<file path="config.mk">
export PLATFORM = ihp-sg13g2
export DESIGN_NAME = seq_control_unit
export DESIGN_NICKNAME = d
export VERILOG_FILES = /design/src/rtl/seq_control_unit.sv
export SDC_FILE = /design/constraint.sdc
export NUM_CORES = 1
export LEC_CHECK = 0
export BUFFER_PORTS_ARGS = -buffer_cell sg13g2_buf_1
export CORE_UTILIZATION = 41
export CTS_CLUSTER_SIZE = 4
export DETAILED_ROUTE_END_ITERATION = 7
export PLACE_DENSITY = 0.8
export SYNTH_ARGS = -nofsm -noshare
export SYNTH_HDL_FRONTEND = slang
export SYNTH_SLANG_ARGS = --single-unit
export TNS_END_PERCENT = 50
</file>
<file path="constraint.sdc">
create_clock -name clk -period 1 [get_ports clk]
set_input_delay 0.1 -clock clk [delete_from_list [all_inputs] [get_ports clk]]
set_output_delay 0.1 -clock clk [all_outputs]
set_load 0.05 [all_outputs]
</file>
<file path="src/rtl/seq_control_unit.sv">
`default_nettype none
// +--------------------------------------------------------------------------+
// | seq_control_unit: SC, run flop S and registered decode for the basic     |
// | accumulator CPU. INTERRUPT_EN adds IEN/R, interrupt cycle and I/O group.  |
// | Revision 1.0                                                             |
// +--------------------------------------------------------------------------+
module seq_control_unit #(
   parameter int ADDR_W = 12,
   parameter int SC_W   = 3
) (
   input  logic                  clk,
   input  logic                  rst_n,
   input  logic                  start,
   input  logic [ADDR_W+3:0]     ir,
   input  logic                  ac_zero,
   input  logic                  ac_neg,
   input  logic                  dr_zero,
   input  logic                  e_bit,
   input  logic                  fgi,
   input  logic                  fgo,
   output logic                  running,
   output logic [(2**SC_W)-1:0]  t,
   output logic [7:0]            d,
   output logic [2:0]            ar_ctl,
   output logic [2:0]            pc_ctl,
   output logic [2:0]            dr_ctl,
   output logic [2:0]            ac_ctl,
   output logic [2:0]            ir_ctl,
   output logic [11:0]           alu_op,
   output logic                  mem_rd,
   output logic                  mem_wr,
   output logic [2:0]            bus_sel
);

   localparam int WORD_W = ADDR_W + 4;
   localparam int T_W    = 2**SC_W;
   localparam logic [SC_W-1:0] SC_MAX = {SC_W{1'b1}};

   localparam int LD  = 2;
   localparam int INR = 1;
   localparam int CLR = 0;

   localparam int ALU_AND = 11;
   localparam int ALU_ADD = 10;
   localparam int ALU_LDA = 9;
   localparam int ALU_CLE = 8;
   localparam int ALU_CMA = 7;
   localparam int ALU_CME = 6;
   localparam int ALU_CIR = 5;
   localparam int ALU_CIL = 4;
   localparam int ALU_INC = 3;
   localparam int ALU_CLA = 2;
   localparam int ALU_ISZ = 1;
   localparam int ALU_HLT = 0;

   localparam logic [2:0] BUS_NONE = 3'd0;
   localparam logic [2:0] BUS_AR   = 3'd1;
   localparam logic [2:0] BUS_PC   = 3'd2;
   localparam logic [2:0] BUS_DR   = 3'd3;
   localparam logic [2:0] BUS_AC   = 3'd4;
   localparam logic [2:0] BUS_IR   = 3'd5;
   localparam logic [2:0] BUS_MEM  = 3'd7;

   logic            s_q, s_d;
   logic [SC_W-1:0] sc_q, sc_d;
   logic [7:0]      d_q, d_d;
   logic            i_q, i_d;
   logic            r_q;

   logic [T_W-1:0]  t_dec;
   logic [11:0]     b;
   logic [2:0]      op;
   logic            rr;
   logic            sc_clr;

   assign t_dec   = {{(T_W-1){1'b0}}, 1'b1} << sc_q;
   assign t       = s_q ? t_dec : '0;
   assign running = s_q;
   assign d       = d_q;
   assign b       = ir[11:0];
   assign op      = ir[WORD_W-2:WORD_W-4];
   assign rr      = t[3] & d_q[7] & ~i_q;

   assign sc_clr = (r_q & t[2]) | (t[3] & d_q[7])
                 | (t[4] & (d_q[3] | d_q[4]))
                 | (t[5] & (d_q[0] | d_q[1] | d_q[2] | d_q[5]))
                 | (t[6] & d_q[6]);

   always_ff @(posedge clk) begin
      if (!rst_n) begin
         s_q  <= 1'b0;
         sc_q <= '0;
         d_q  <= '0;
         i_q  <= 1'b0;
      end else begin
         s_q  <= s_d;
         sc_q <= sc_d;
         d_q  <= d_d;
         i_q  <= i_d;
      end
   end

   // Reaching SC_MAX without an end-of-instruction clear is illegal; fold back to T0.
   always_comb begin
      s_d  = s_q;
      sc_d = sc_q;
      d_d  = d_q;
      i_d  = i_q;
      if (!s_q) begin
         sc_d = '0;
         if (start) s_d = 1'b1;
      end else begin
         if (sc_clr || sc_q == SC_MAX) sc_d = '0;
         else                          sc_d = sc_q + SC_W'(1);
         if (rr && b[0]) s_d = 1'b0;
         if (t[2] && !r_q) begin
            d_d = 8'd1 << op;
            i_d = ir[WORD_W-1];
         end
      end
   end

`ifdef INTERRUPT_EN
   logic ien_q, ien_d, r_d, io;

   assign io = t[3] & d_q[7] & i_q;

   always_ff @(posedge clk) begin
      if (!rst_n) begin
         r_q   <= 1'b0;
         ien_q <= 1'b0;
      end else begin
         r_q   <= r_d;
         ien_q <= ien_d;
      end
   end

   always_comb begin
      r_d   = r_q;
      ien_d = ien_q;
      if (s_q && !(t[0] | t[1] | t[2]) && ien_q && (fgi | fgo)) r_d = 1'b1;
      if (r_q && t[2]) begin
         r_d   = 1'b0;
         ien_d = 1'b0;
      end
      if (io && b[7]) ien_d = 1'b1;
      if (io && b[6]) ien_d = 1'b0;
   end
`else
   logic unused_flags;
   assign r_q          = 1'b0;
   assign unused_flags = fgi ^ fgo;
`endif

   always_comb begin
      ar_ctl  = '0;
      pc_ctl  = '0;
      dr_ctl  = '0;
      ac_ctl  = '0;
      ir_ctl  = '0;
      alu_op  = '0;
      mem_rd  = 1'b0;
      mem_wr  = 1'b0;
      bus_sel = BUS_NONE;
      if (r_q) begin
         // Interrupt cycle: save PC into M[0] through DR, then vector to address 1.
         if (t[0]) begin ar_ctl[CLR] = 1'b1; bus_sel = BUS_PC; dr_ctl[LD] = 1'b1; end
         if (t[1]) begin mem_wr = 1'b1; pc_ctl[CLR] = 1'b1; bus_sel = BUS_DR; end
         if (t[2]) pc_ctl[INR] = 1'b1;
      end else begin
         if (t[0]) begin bus_sel = BUS_PC; ar_ctl[LD] = 1'b1; end
         if (t[1]) begin
            mem_rd = 1'b1; bus_sel = BUS_MEM; ir_ctl[LD] = 1'b1; pc_ctl[INR] = 1'b1;
         end
         if (t[2]) begin bus_sel = BUS_IR; ar_ctl[LD] = 1'b1; end
      end
      if (t[3] && !d_q[7] && i_q) begin
         mem_rd = 1'b1; bus_sel = BUS_MEM; ar_ctl[LD] = 1'b1;
      end
      if (rr) begin
         alu_op[ALU_CLA] = b[11];
         alu_op[ALU_CLE] = b[10];
         alu_op[ALU_CMA] = b[9];
         alu_op[ALU_CME] = b[8];
         alu_op[ALU_CIR] = b[7];
         alu_op[ALU_CIL] = b[6];
         alu_op[ALU_INC] = b[5];
         alu_op[ALU_HLT] = b[0];
         ac_ctl[CLR]     = b[11];
         ac_ctl[LD]      = b[9] | b[7] | b[6];
         ac_ctl[INR]     = b[5];
         pc_ctl[INR]     = (b[4] & ~ac_neg) | (b[3] & ac_neg)
                         | (b[2] & ac_zero) | (b[1] & ~e_bit);
      end
`ifdef INTERRUPT_EN
      if (io) begin
         ac_ctl[LD]  = b[11];
         if (b[10]) bus_sel = BUS_AC;
         pc_ctl[INR] = (b[9] & fgi) | (b[8] & fgo);
      end
`endif
      if (t[4]) begin
         if (d_q[0] | d_q[1] | d_q[2] | d_q[6]) begin
            mem_rd = 1'b1; bus_sel = BUS_MEM; dr_ctl[LD] = 1'b1;
         end
         if (d_q[3]) begin bus_sel = BUS_AC; mem_wr = 1'b1; end
         if (d_q[4]) begin bus_sel = BUS_AR; pc_ctl[LD] = 1'b1; end
         if (d_q[5]) begin bus_sel = BUS_PC; mem_wr = 1'b1; ar_ctl[INR] = 1'b1; end
      end
      if (t[5]) begin
         alu_op[ALU_AND] = d_q[0];
         alu_op[ALU_ADD] = d_q[1];
         alu_op[ALU_LDA] = d_q[2];
         ac_ctl[LD]      = d_q[0] | d_q[1] | d_q[2];
         if (d_q[5]) begin bus_sel = BUS_AR; pc_ctl[LD] = 1'b1; end
         if (d_q[6]) begin dr_ctl[INR] = 1'b1; alu_op[ALU_ISZ] = 1'b1; end
      end
      if (t[6] && d_q[6]) begin
         bus_sel = BUS_DR; mem_wr = 1'b1; pc_ctl[INR] = dr_zero;
      end
   end

endmodule
`default_nettype wire
</file>
==> flow_metrics.env, run 1 <==
export IMPL_status="complete, but fails checks"
export IMPL_violations="setup timing"
export IMPL_fin_nets=296
export IMPL_postSynthCellCount=153
export IMPL_cts_max_level=1
export IMPL_fin_crit_ps=1200
export IMPL_antenna_found_initial=0
export IMPL_startpoint="sc_q[2]"
export IMPL_hp_class="input port to register"
export IMPL_cp_required_ps=900
export IMPL_hold_depth=3
export IMPL_dr_pass1_iters=4
export IMPL_clock_root_buffer="buf_2"
export IMPL_yosys_cell_types_count=33
export IMPL_power_density_mw_per_mm2=306
export IMPL_clockBufferDepth=2
export IMPL_wl_per_cell_um=26.9
export IMPL_gr_total_overflow=0
export IMPL_grt_pass1_wl_mm=10.0
export IMPL_p_leak_nw=100
export IMPL_finalHoldViolations=0
export IMPL_port_buffer_count=66
export IMPL_path_max_fanout=3
export IMPL_fin_util_pct=80.6
export IMPL_max_freq_mhz=832
export IMPL_cp_end_kind="output port"
export IMPL_fin_cells=270
export IMPL_die_w_um=104
export IMPL_dieHeight_um=104
export IMPL_setup_viol=38
export IMPL_yosys_top_cells_area="dfrbpq_1 33%, and2_1 7.0%, a21oi_1 6.5%"
export IMPL_grt_pass1_vias=1401
export IMPL_wl_mm=7.26
export IMPL_coreArea_mm2=0.00441
export IMPL_synthToLayoutAreaGrowth_pct=82.5
export IMPL_ir_drop_uv=3520
export IMPL_synth_cell_area_mm2=0.00195
export IMPL_dp_cells=242
export IMPL_cts_buffers=3
export IMPL_drv_fanout=0
export IMPL_cp_start_kind="register"
export IMPL_pre_cts_ws_ps=-31.7
export IMPL_finClkSkew_ps=3.41
export IMPL_r2r_end="sc_q[0]"
export IMPL_ys_warn_count=1
export IMPL_final_common_cell="buf_1"
export IMPL_drt_iter0_markers=151
export IMPL_report_power_total_mw=1.09
export IMPL_worst_pin_slew_ps=232
export IMPL_cts_tree="built"
export IMPL_cts_sinks=13
export IMPL_reg2reg_depth=8
export IMPL_grt_util_all_layers_pct=8.30
export IMPL_num_io_pins=74
export IMPL_synth_top_area_share_pct=32.7
export IMPL_critPathKind="register to output port"
export IMPL_synth_largest_area_cell="dfrbpq_1"
export IMPL_drc=0
export IMPL_antenna_cells=0
export IMPL_drv_cap=0
export IMPL_setup_ws_ps=-201
export IMPL_synth_seq_cells=13
export IMPL_die_area_mm2=0.0108
export IMPL_seq_area_frac_synth_pct=32.7
export IMPL_worstSkewPairLatency_ps=180
export IMPL_drive_gt1_share_pct=37.0
export IMPL_vias=1558
export IMPL_post_route_period_util_pct=120
export IMPL_layout_common_cells="59 x buf_1, 36 x buf_8, 15 x buf_2"
export IMPL_clkTransAtPathRegs_ps=80
export IMPL_postRouteAntennaNets=0
export IMPL_grt_start_max_net_pins=9
export IMPL_slew_headroom_pct=90.8
export IMPL_start_util_pct=44.2
export IMPL_gp_congestion=0.529
export IMPL_finalMaxSlewViolations=0
export IMPL_rows=17
export IMPL_hpwl_mm=4.61
export IMPL_crit_end="bus_sel[1]"
export IMPL_synth_avg_cell_area_um2=12.7
export IMPL_rsz0062_at_grt="yes"
export IMPL_reg2reg_setup_slack_ps=-90
export IMPL_r2r_start="sc_q[2]"
export IMPL_via_per_inst=5.77
export IMPL_arrival_ps=1100
export IMPL_tap_cells=0
==> registers in the layout, indices dropped and copies added (netlist names) <==
signal   count
running      1
d            8
i_q          1
sc_q         3
==> metal layers <==
layer	share of wire, %	routed length (µm)	track usage (%)
Metal2	53	3810	24.0
Metal3	38	2720	10.6
Metal4	9.9	719	0.451
Metal5	0	0	0
==> logic make-up after synthesis <==
group	count (synthesis)	synth area share, %
and+or+nand+nor	78	37.8
AOI/OAI and AO/OA	29	14.3
buffers and inverters	28	11.8
DFF	13	32.7
muxes	2	1.86
other	2	0.745
xor gates and xnor gates	1	0.745
==> worst min path at each step <==
stage / startpoint / endpoint / slack, ps
3_3_place_gp: ir[15] / i_q / 290
4_1_cts: ir[15] / i_q / 110
2_1_floorplan: rst_n / d[2] / 190
6_report: ir[15] / i_q / 100
5_1_grt: ir[15] / i_q / 120
3_5_place_dp: ir[15] / i_q / 300
==> through the flow <==
step           TNS (ps)  area, µm²  hold WS [ps]
2_1_floorplan     -4670       2180           191
3_3_place_gp          0       3130           291
3_5_place_dp      -31.7       3130           297
4_1_cts           -2330       3370           108
5_1_grt           -6920       3560           118
6_report          -4100       3560           102
==> area by class of cell <==
cell class,count,area (µm²)
multi-input cells,110,1170
fillers,155,855
repair buffers,112,1490
flip-flops and latches,13,655
inverters,13,81.6
tie cells,18,131
clock buffers,3,27.2
clock inverters,1,5.44
==> cell usage after synthesis (all sizes together) <==
cell type  number
o21ai          11
a22oi           1
nor3            8
nor2b           3
tielo           1
a221oi          2
nand2b          7
nand4           3
nand3b          3
a21oi          14
xnor2           1
nor2           13
nand2          12
or2             1
mux2            2
nor4            6
or3             1
inv            13
a21o            1
dfrbpq         13
buf            15
and2           15
or4             2
tiehi           1
nand3           4
==> worst max-delay path, cell delays in order (launching register included) <==
cell      delay (ps)
dfrbpq_2         220
buf_8             80
buf_1             90
inv_2             60
nand4_1          210
nand3_1          140
buf_8            120
==> what timing repair did <==
item	4_1_cts	5_1_grt
setup endpoints to repair	35	48
resized for setup	22	24
hold buffers	0	0
pin swaps	18	15
setup buffers	17	9
==> power breakdown <==
group	total, mW	internal [mW]	switching, mW
clock network	0.180	0.0637	0.116
registers	0.711	0.704	0.00719
logic	0.199	0.0751	0.123
Note: power is estimated with default switching activity, not from simulation.
==> run 2: changes to the inputs <==
CORE_UTILIZATION = 49   (was 41)
PLACE_DENSITY = 0.9   (was 0.8)
clock period = 1.4 ns   (was 1 ns; I/O delays follow)
==> run 2 against run 1 <==
Against the previous run:
- the run now ends clean
- clock skew up 4.0 ps
- die area down 11%
- clock power down 29%
- non-clock buffer count down 28
- clock-buffer cell count unchanged
- register-to-register slack better by 370 ps
- worst hold slack better by 31 ps
- core utilization down 7.6 points
- total power down 32%
- global-route usage down 0.50 points
- largest power group unchanged
- highest routed layer unchanged
==> flow_metrics.env, run 2 (synthesis gave the netlist of run 1 again) <==
export IMPL_num_io_pins=74
export IMPL_p_leak_nw=79.5
export IMPL_clock_root_buffer="buf_2"
export IMPL_grt_pass1_wl_mm=8.18
export IMPL_reg2reg_setup_slack_ps=280
export IMPL_use_metal2_pct=22.1
export IMPL_fillers=195
export IMPL_finClkSkew_ps=7.45
export IMPL_path_cells="buf_2 -> buf_1 -> inv_1 -> nor3_1 -> o21ai_1 -> o21ai_1 -> buf_8"
export IMPL_critPathTopFamily="buffers and inverters"
export IMPL_critPathKind="register to output port"
export IMPL_worst_pin_slew_ps=231
export IMPL_port_buffer_count=66
export IMPL_antenna_found_initial=0
export IMPL_dr_pass1_iters=4
export IMPL_postRouteAntennaNets=0
export IMPL_cts_tree="built"
export IMPL_start_util_pct=51.6
export IMPL_layout_common_cells="62 x buf_1, 16 x buf_2, 14 x a21oi_1"
export IMPL_cts_buffers=3
export IMPL_wl_per_cell_um=23.6
export IMPL_path_buf_inv=4
export IMPL_synthToLayoutAreaGrowth_pct=41.3
export IMPL_ir_drop_uv=3930
export IMPL_dieHeight_um=98.1
export IMPL_drt_iter0_markers=118
export IMPL_die_w_um=98.1
export IMPL_fin_nets=268
export IMPL_grt_busiest_layer="Metal2"
export IMPL_wl_mm=5.71
export IMPL_drv_fanout=0
export IMPL_cpMostUsedCell="o21ai_1"
export IMPL_cts_sinks=13
export IMPL_multiInputGateArea_mm2=0.00110
export IMPL_grt_use_metal4_pct=0
export IMPL_setup_viol=0
export IMPL_drv_cap=0
export IMPL_report_power_total_uw=746
export IMPL_power_density_mw_per_mm2=271
export IMPL_largest_reg_flops=8
export IMPL_grt_pass1_vias=1211
export IMPL_cp_start_kind="register"
export IMPL_worstSkewPairLatency_ps=180
export IMPL_hp_class="input port to register"
export IMPL_path_max_fanout=8
export IMPL_slowest_stage="dfrbpq_1"
export IMPL_pre_cts_ws_ps=179
export IMPL_die_area_mm2=0.00962
export IMPL_gp_congestion=0.531
export IMPL_gr_total_overflow=0
export IMPL_rows=16
export IMPL_grt_util_all_layers_pct=7.80
export IMPL_fin_crit_ps=1330
export IMPL_finalHoldViolations=0
export IMPL_hpwl_mm=4.44
export IMPL_tap_cells=0
export IMPL_grt_start_max_net_pins=9
export IMPL_via_per_inst=5.57
export IMPL_cts_max_level=1
export IMPL_drc=0
export IMPL_drive_gt1_share_pct=16.5
export IMPL_vias=1349
export IMPL_clockBufferDepth=2
export IMPL_max_freq_mhz=751
export IMPL_cp_required_ps=1260
export IMPL_gr_usage_metal3_pct=10.6
export IMPL_post_route_period_util_pct=95.1
export IMPL_cp_end_kind="output port"
export IMPL_coreArea_mm2=0.00377
export IMPL_arrival_ps=1190
export IMPL_register_area_um2=642
export IMPL_setup_ws_ps=67.9
export IMPL_slew_headroom_pct=90.8
export IMPL_finalMaxSlewViolations=0
export IMPL_antenna_cells=0
export IMPL_clkTransAtPathRegs_ps=80
export IMPL_max_stage_delay_ps=250
export IMPL_status="complete, no violations"
export IMPL_final_common_cell="buf_1"
-- run 2: changes by cell type in the layout (fill, tap and decap cells not counted), moves of 3 or more --
cell and change:
and2_1 +7, and2_2 -7, buf_1 +3, buf_4 -4, buf_8 -27, dfrbpq_1 +7, dfrbpq_2 -7, inv_1 +3
nor2_1 +4, nor2_2 -4, nor3_1 +3, nor3_2 -3
-- run 2: path summary, 6_finish.rpt --
| check | cells past startpoint | startpoint | to |
|---|---|---|---|
| worst min register to register | 2 | i_q | i_q |
| worst min-delay path | 3 | ir[15] | i_q |
| worst max register to register | 6 | sc_q[0] | d[7] |
| worst max-delay path | 7 | sc_q[0] | pc_ctl[1] |
-- run 2: stage by stage --
stage,hold slack (ps),setup TNS (ps),utilization (%),instance area (µm²),instances
2_1_floorplan,227,-120,-,2080,169
3_3_place_gp,311,0,69.1,2610,229
3_5_place_dp,317,0,69.1,2610,229
4_1_cts,122,0,70.8,2670,237
5_1_grt,127,-72.2,73.0,2750,242
6_report,133,0,73.0,2750,242
-- run 2: area by class of cell --
| type | count | area share (%) |
|---|---|---|
| multi-input combinational | 110 | 39.8 |
| timing repair buffer | 84 | 28.3 |
| sequential | 13 | 23.3 |
| tie | 18 | 4.74 |
| inverter | 13 | 2.64 |
| clock buffer | 3 | 0.988 |
| clock inverter | 1 | 0.198 |
-- run 2: tightest hold or removal path: stages --
cell	delay, ps
buf_1	50
nand2_1	40
a21oi_1	50
-- run 2: where the power goes --
part	internal (mW)	total [mW]	switching [mW]
Clock	0.0454	0.127	0.0811
Sequential	0.502	0.505	0.00378
Combinational	0.0329	0.114	0.0806
Total	0.580	0.746	0.166
-- run 2: what timing repair did --
item,in CTS,in global routing
setup buffers,4,5
gates resized for setup,0,17
setup endpoints to repair,8,23
pin swaps,1,2
endpoints found under the hold margin,0,0
hold buffers,0,0
-- run 2: layer usage --
layer / wire, µm / part of all wire [%]
Metal2: 3090 / 54
Metal3: 2230 / 39
Metal4: 387 / 6.8
Metal5: 0 / 0
==> run 3: changes to the inputs <==
MAX_ROUTING_LAYER = Metal4   (was not set)
==> run 3 against run 2 <==
Against the previous run:
- sequential share of layout area rose by 0.051 points
- largest cell class unchanged
- core utilization is essentially flat
- non-clock buffer count unchanged
- critical path depth down 1
- fmax is essentially flat
- sequential cell count did not move
- setup slack lost 0.82 ps
- sequential power about the same
- register-to-register slack barely moved
- total power up 0.15%
- first-iteration DRC count down 9.3%
==> flow_metrics.env, run 3 (synthesis gave the netlist of run 1 again) <==
export IMPL_finalMaxSlewViolations=0
export IMPL_die_w_um=98.1
export IMPL_power_density_mw_per_mm2=271
export IMPL_final_common_cell="buf_1"
export IMPL_port_buffer_count=66
export IMPL_reg2reg_depth=7
export IMPL_dp_cells=229
export IMPL_grt_start_max_net_pins=9
export IMPL_r2r_end="d[7]"
export IMPL_fin_cells=242
export IMPL_cp_start_kind="register"
export IMPL_switching_share_pct=22.3
export IMPL_wl_per_cell_um=23.5
export IMPL_switchingPower_uw=166
export IMPL_max_freq_mhz=750
export IMPL_dieHeight_um=98.1
export IMPL_r2r_start="running"
export IMPL_drt_iter0_markers=107
export IMPL_cp_required_ps=1260
export IMPL_p_leak_nw=79.6
export IMPL_vias=1341
export IMPL_hold_path_end="i_q"
export IMPL_worstSkewPairLatency_ps=180
export IMPL_wl_mm=5.68
export IMPL_gr_total_overflow=0
export IMPL_largest_reg_flops=8
export IMPL_grt_pass1_wl_mm=8.24
export IMPL_antenna_cells=0
export IMPL_cp_end_kind="output port"
export IMPL_setup_viol=0
export IMPL_fin_nets=268
export IMPL_cts_max_level=1
export IMPL_fillers=194
export IMPL_grt_pass1_vias=1212
export IMPL_hold_depth=3
export IMPL_cts_buffers=3
export IMPL_worst_pin_slew_ps=234
export IMPL_drive_gt1_share_pct=16.9
export IMPL_postRouteAntennaNets=0
export IMPL_start_util_pct=51.6
export IMPL_antenna_found_initial=0
export IMPL_coreArea_mm2=0.00377
export IMPL_finalHoldViolations=0
export IMPL_finClkSkew_ps=8.53
export IMPL_hpwl_mm=4.44
export IMPL_fin_crit_ps=1330
export IMPL_pwr_share_comb_pct=15.2
export IMPL_drv_fanout=0
export IMPL_tap_cells=0
export IMPL_arrival_ps=1190
export IMPL_reg2reg_setup_slack_ps=280
export IMPL_via_per_inst=5.54
export IMPL_clockBufferDepth=2
export IMPL_drc=0
export IMPL_path_max_fanout=5
export IMPL_layout_common_cells="62 x buf_1, 16 x buf_2, 14 x a21oi_1"
export IMPL_cts_tree="built"
export IMPL_die_area_mm2=0.00962
export IMPL_p_seq_share_pct=67.7
export IMPL_critPathKind="register to output port"
export IMPL_fin_util_pct=73.0
export IMPL_gp_congestion=0.667
export IMPL_rows=16
export IMPL_clkPwrFrac_pct=17.1
export IMPL_post_route_period_util_pct=95.2
export IMPL_status="complete, no violations"
export IMPL_grt_util_all_layers_pct=10.9
export IMPL_synthToLayoutAreaGrowth_pct=41.4
export IMPL_dr_pass1_iters=4
export IMPL_slew_headroom_pct=90.7
export IMPL_clkTransAtPathRegs_ps=70
export IMPL_ir_drop_uv=3940
export IMPL_cts_hold_buf=0
export IMPL_num_io_pins=74
export IMPL_clock_root_buffer="buf_2"
export IMPL_cts_sinks=13
export IMPL_report_power_total_uw=747
export IMPL_hold_start="ir[15]"
export IMPL_hp_class="input port to register"
export IMPL_drv_cap=0
export IMPL_p_int_uw=580
[run 3: changes by cell type in the layout (fill, tap and decap cells not counted)]
| cell | change |
|---|---|
| dfrbpq_2 | +1 |
| dfrbpq_1 | -1 |
[run 3: worst max-delay path by stage]
stage                        from   endpoint  slack [ps]  cells past startpoint
after floorplan           running     mem_rd         -80                      5
after global placement    running  alu_op[3]         230                      6
after detailed placement  running  pc_ctl[1]         180                      6
after CTS                 running  alu_op[5]          10                      6
after global routing      running  alu_op[5]         -30                      6
final                     running  alu_op[5]          70                      6
[run 3: critical path, stage by stage, from the launching register on]
cell and delay [ps]:
dfrbpq_2 230, buf_1 100, nand2b_2 80, nor4_2 140
buf_2 140, and2_1 100, buf_1 220
[run 3: layer usage]
layer,global-route usage (%),part of all wire [%],wire length [µm]
Metal2,22.2,55,3140
Metal3,10.6,39,2200
Metal4,0,6.0,339
Metal5,-,0,0
[run 3: what timing repair did]
action                                 in CTS  in global routing
endpoints found under the hold margin       0                  0
setup buffers                               4                  5
setup endpoints to repair                   8                 23
pin swaps                                   1                  2
resized for setup                           0                 18
[run 3: metrics by stage]
step / setup TNS, ps / hold WS [ps] / instance area [µm²] / setup slack [ps]
6_report: 0 / 136 / 2760 / 67.1
5_1_grt: -63.2 / 127 / 2760 / -29.8
4_1_cts: 0 / 122 / 2670 / 12.5
3_5_place_dp: 0 / 317 / 2610 / 179
3_3_place_gp: 0 / 311 / 2610 / 225
2_1_floorplan: -120 / 227 / 2080 / -84.7
[run 3: layout make-up]
type | count | area, µm² | share of cell area, %
multi-input combinational | 110 | 1100 | 39.8
timing repair buffer | 84 | 780 | 28.3
sequential | 13 | 644 | 23.4
tie | 18 | 131 | 4.74
inverter | 13 | 72.6 | 2.63
clock buffer | 3 | 27.2 | 0.987
clock inverter | 1 | 5.44 | 0.197
[run 3: power groups by stage]
stage          combinational [mW]  clock, mW  sequential, mW
5_1_grt                     0.122      0.145           0.505
2_1_floorplan              0.0771          0           0.519
6_report                    0.114      0.127           0.506
3_5_place_dp                0.105          0           0.518
4_1_cts                     0.105      0.129           0.506
3_3_place_gp                0.102          0           0.517
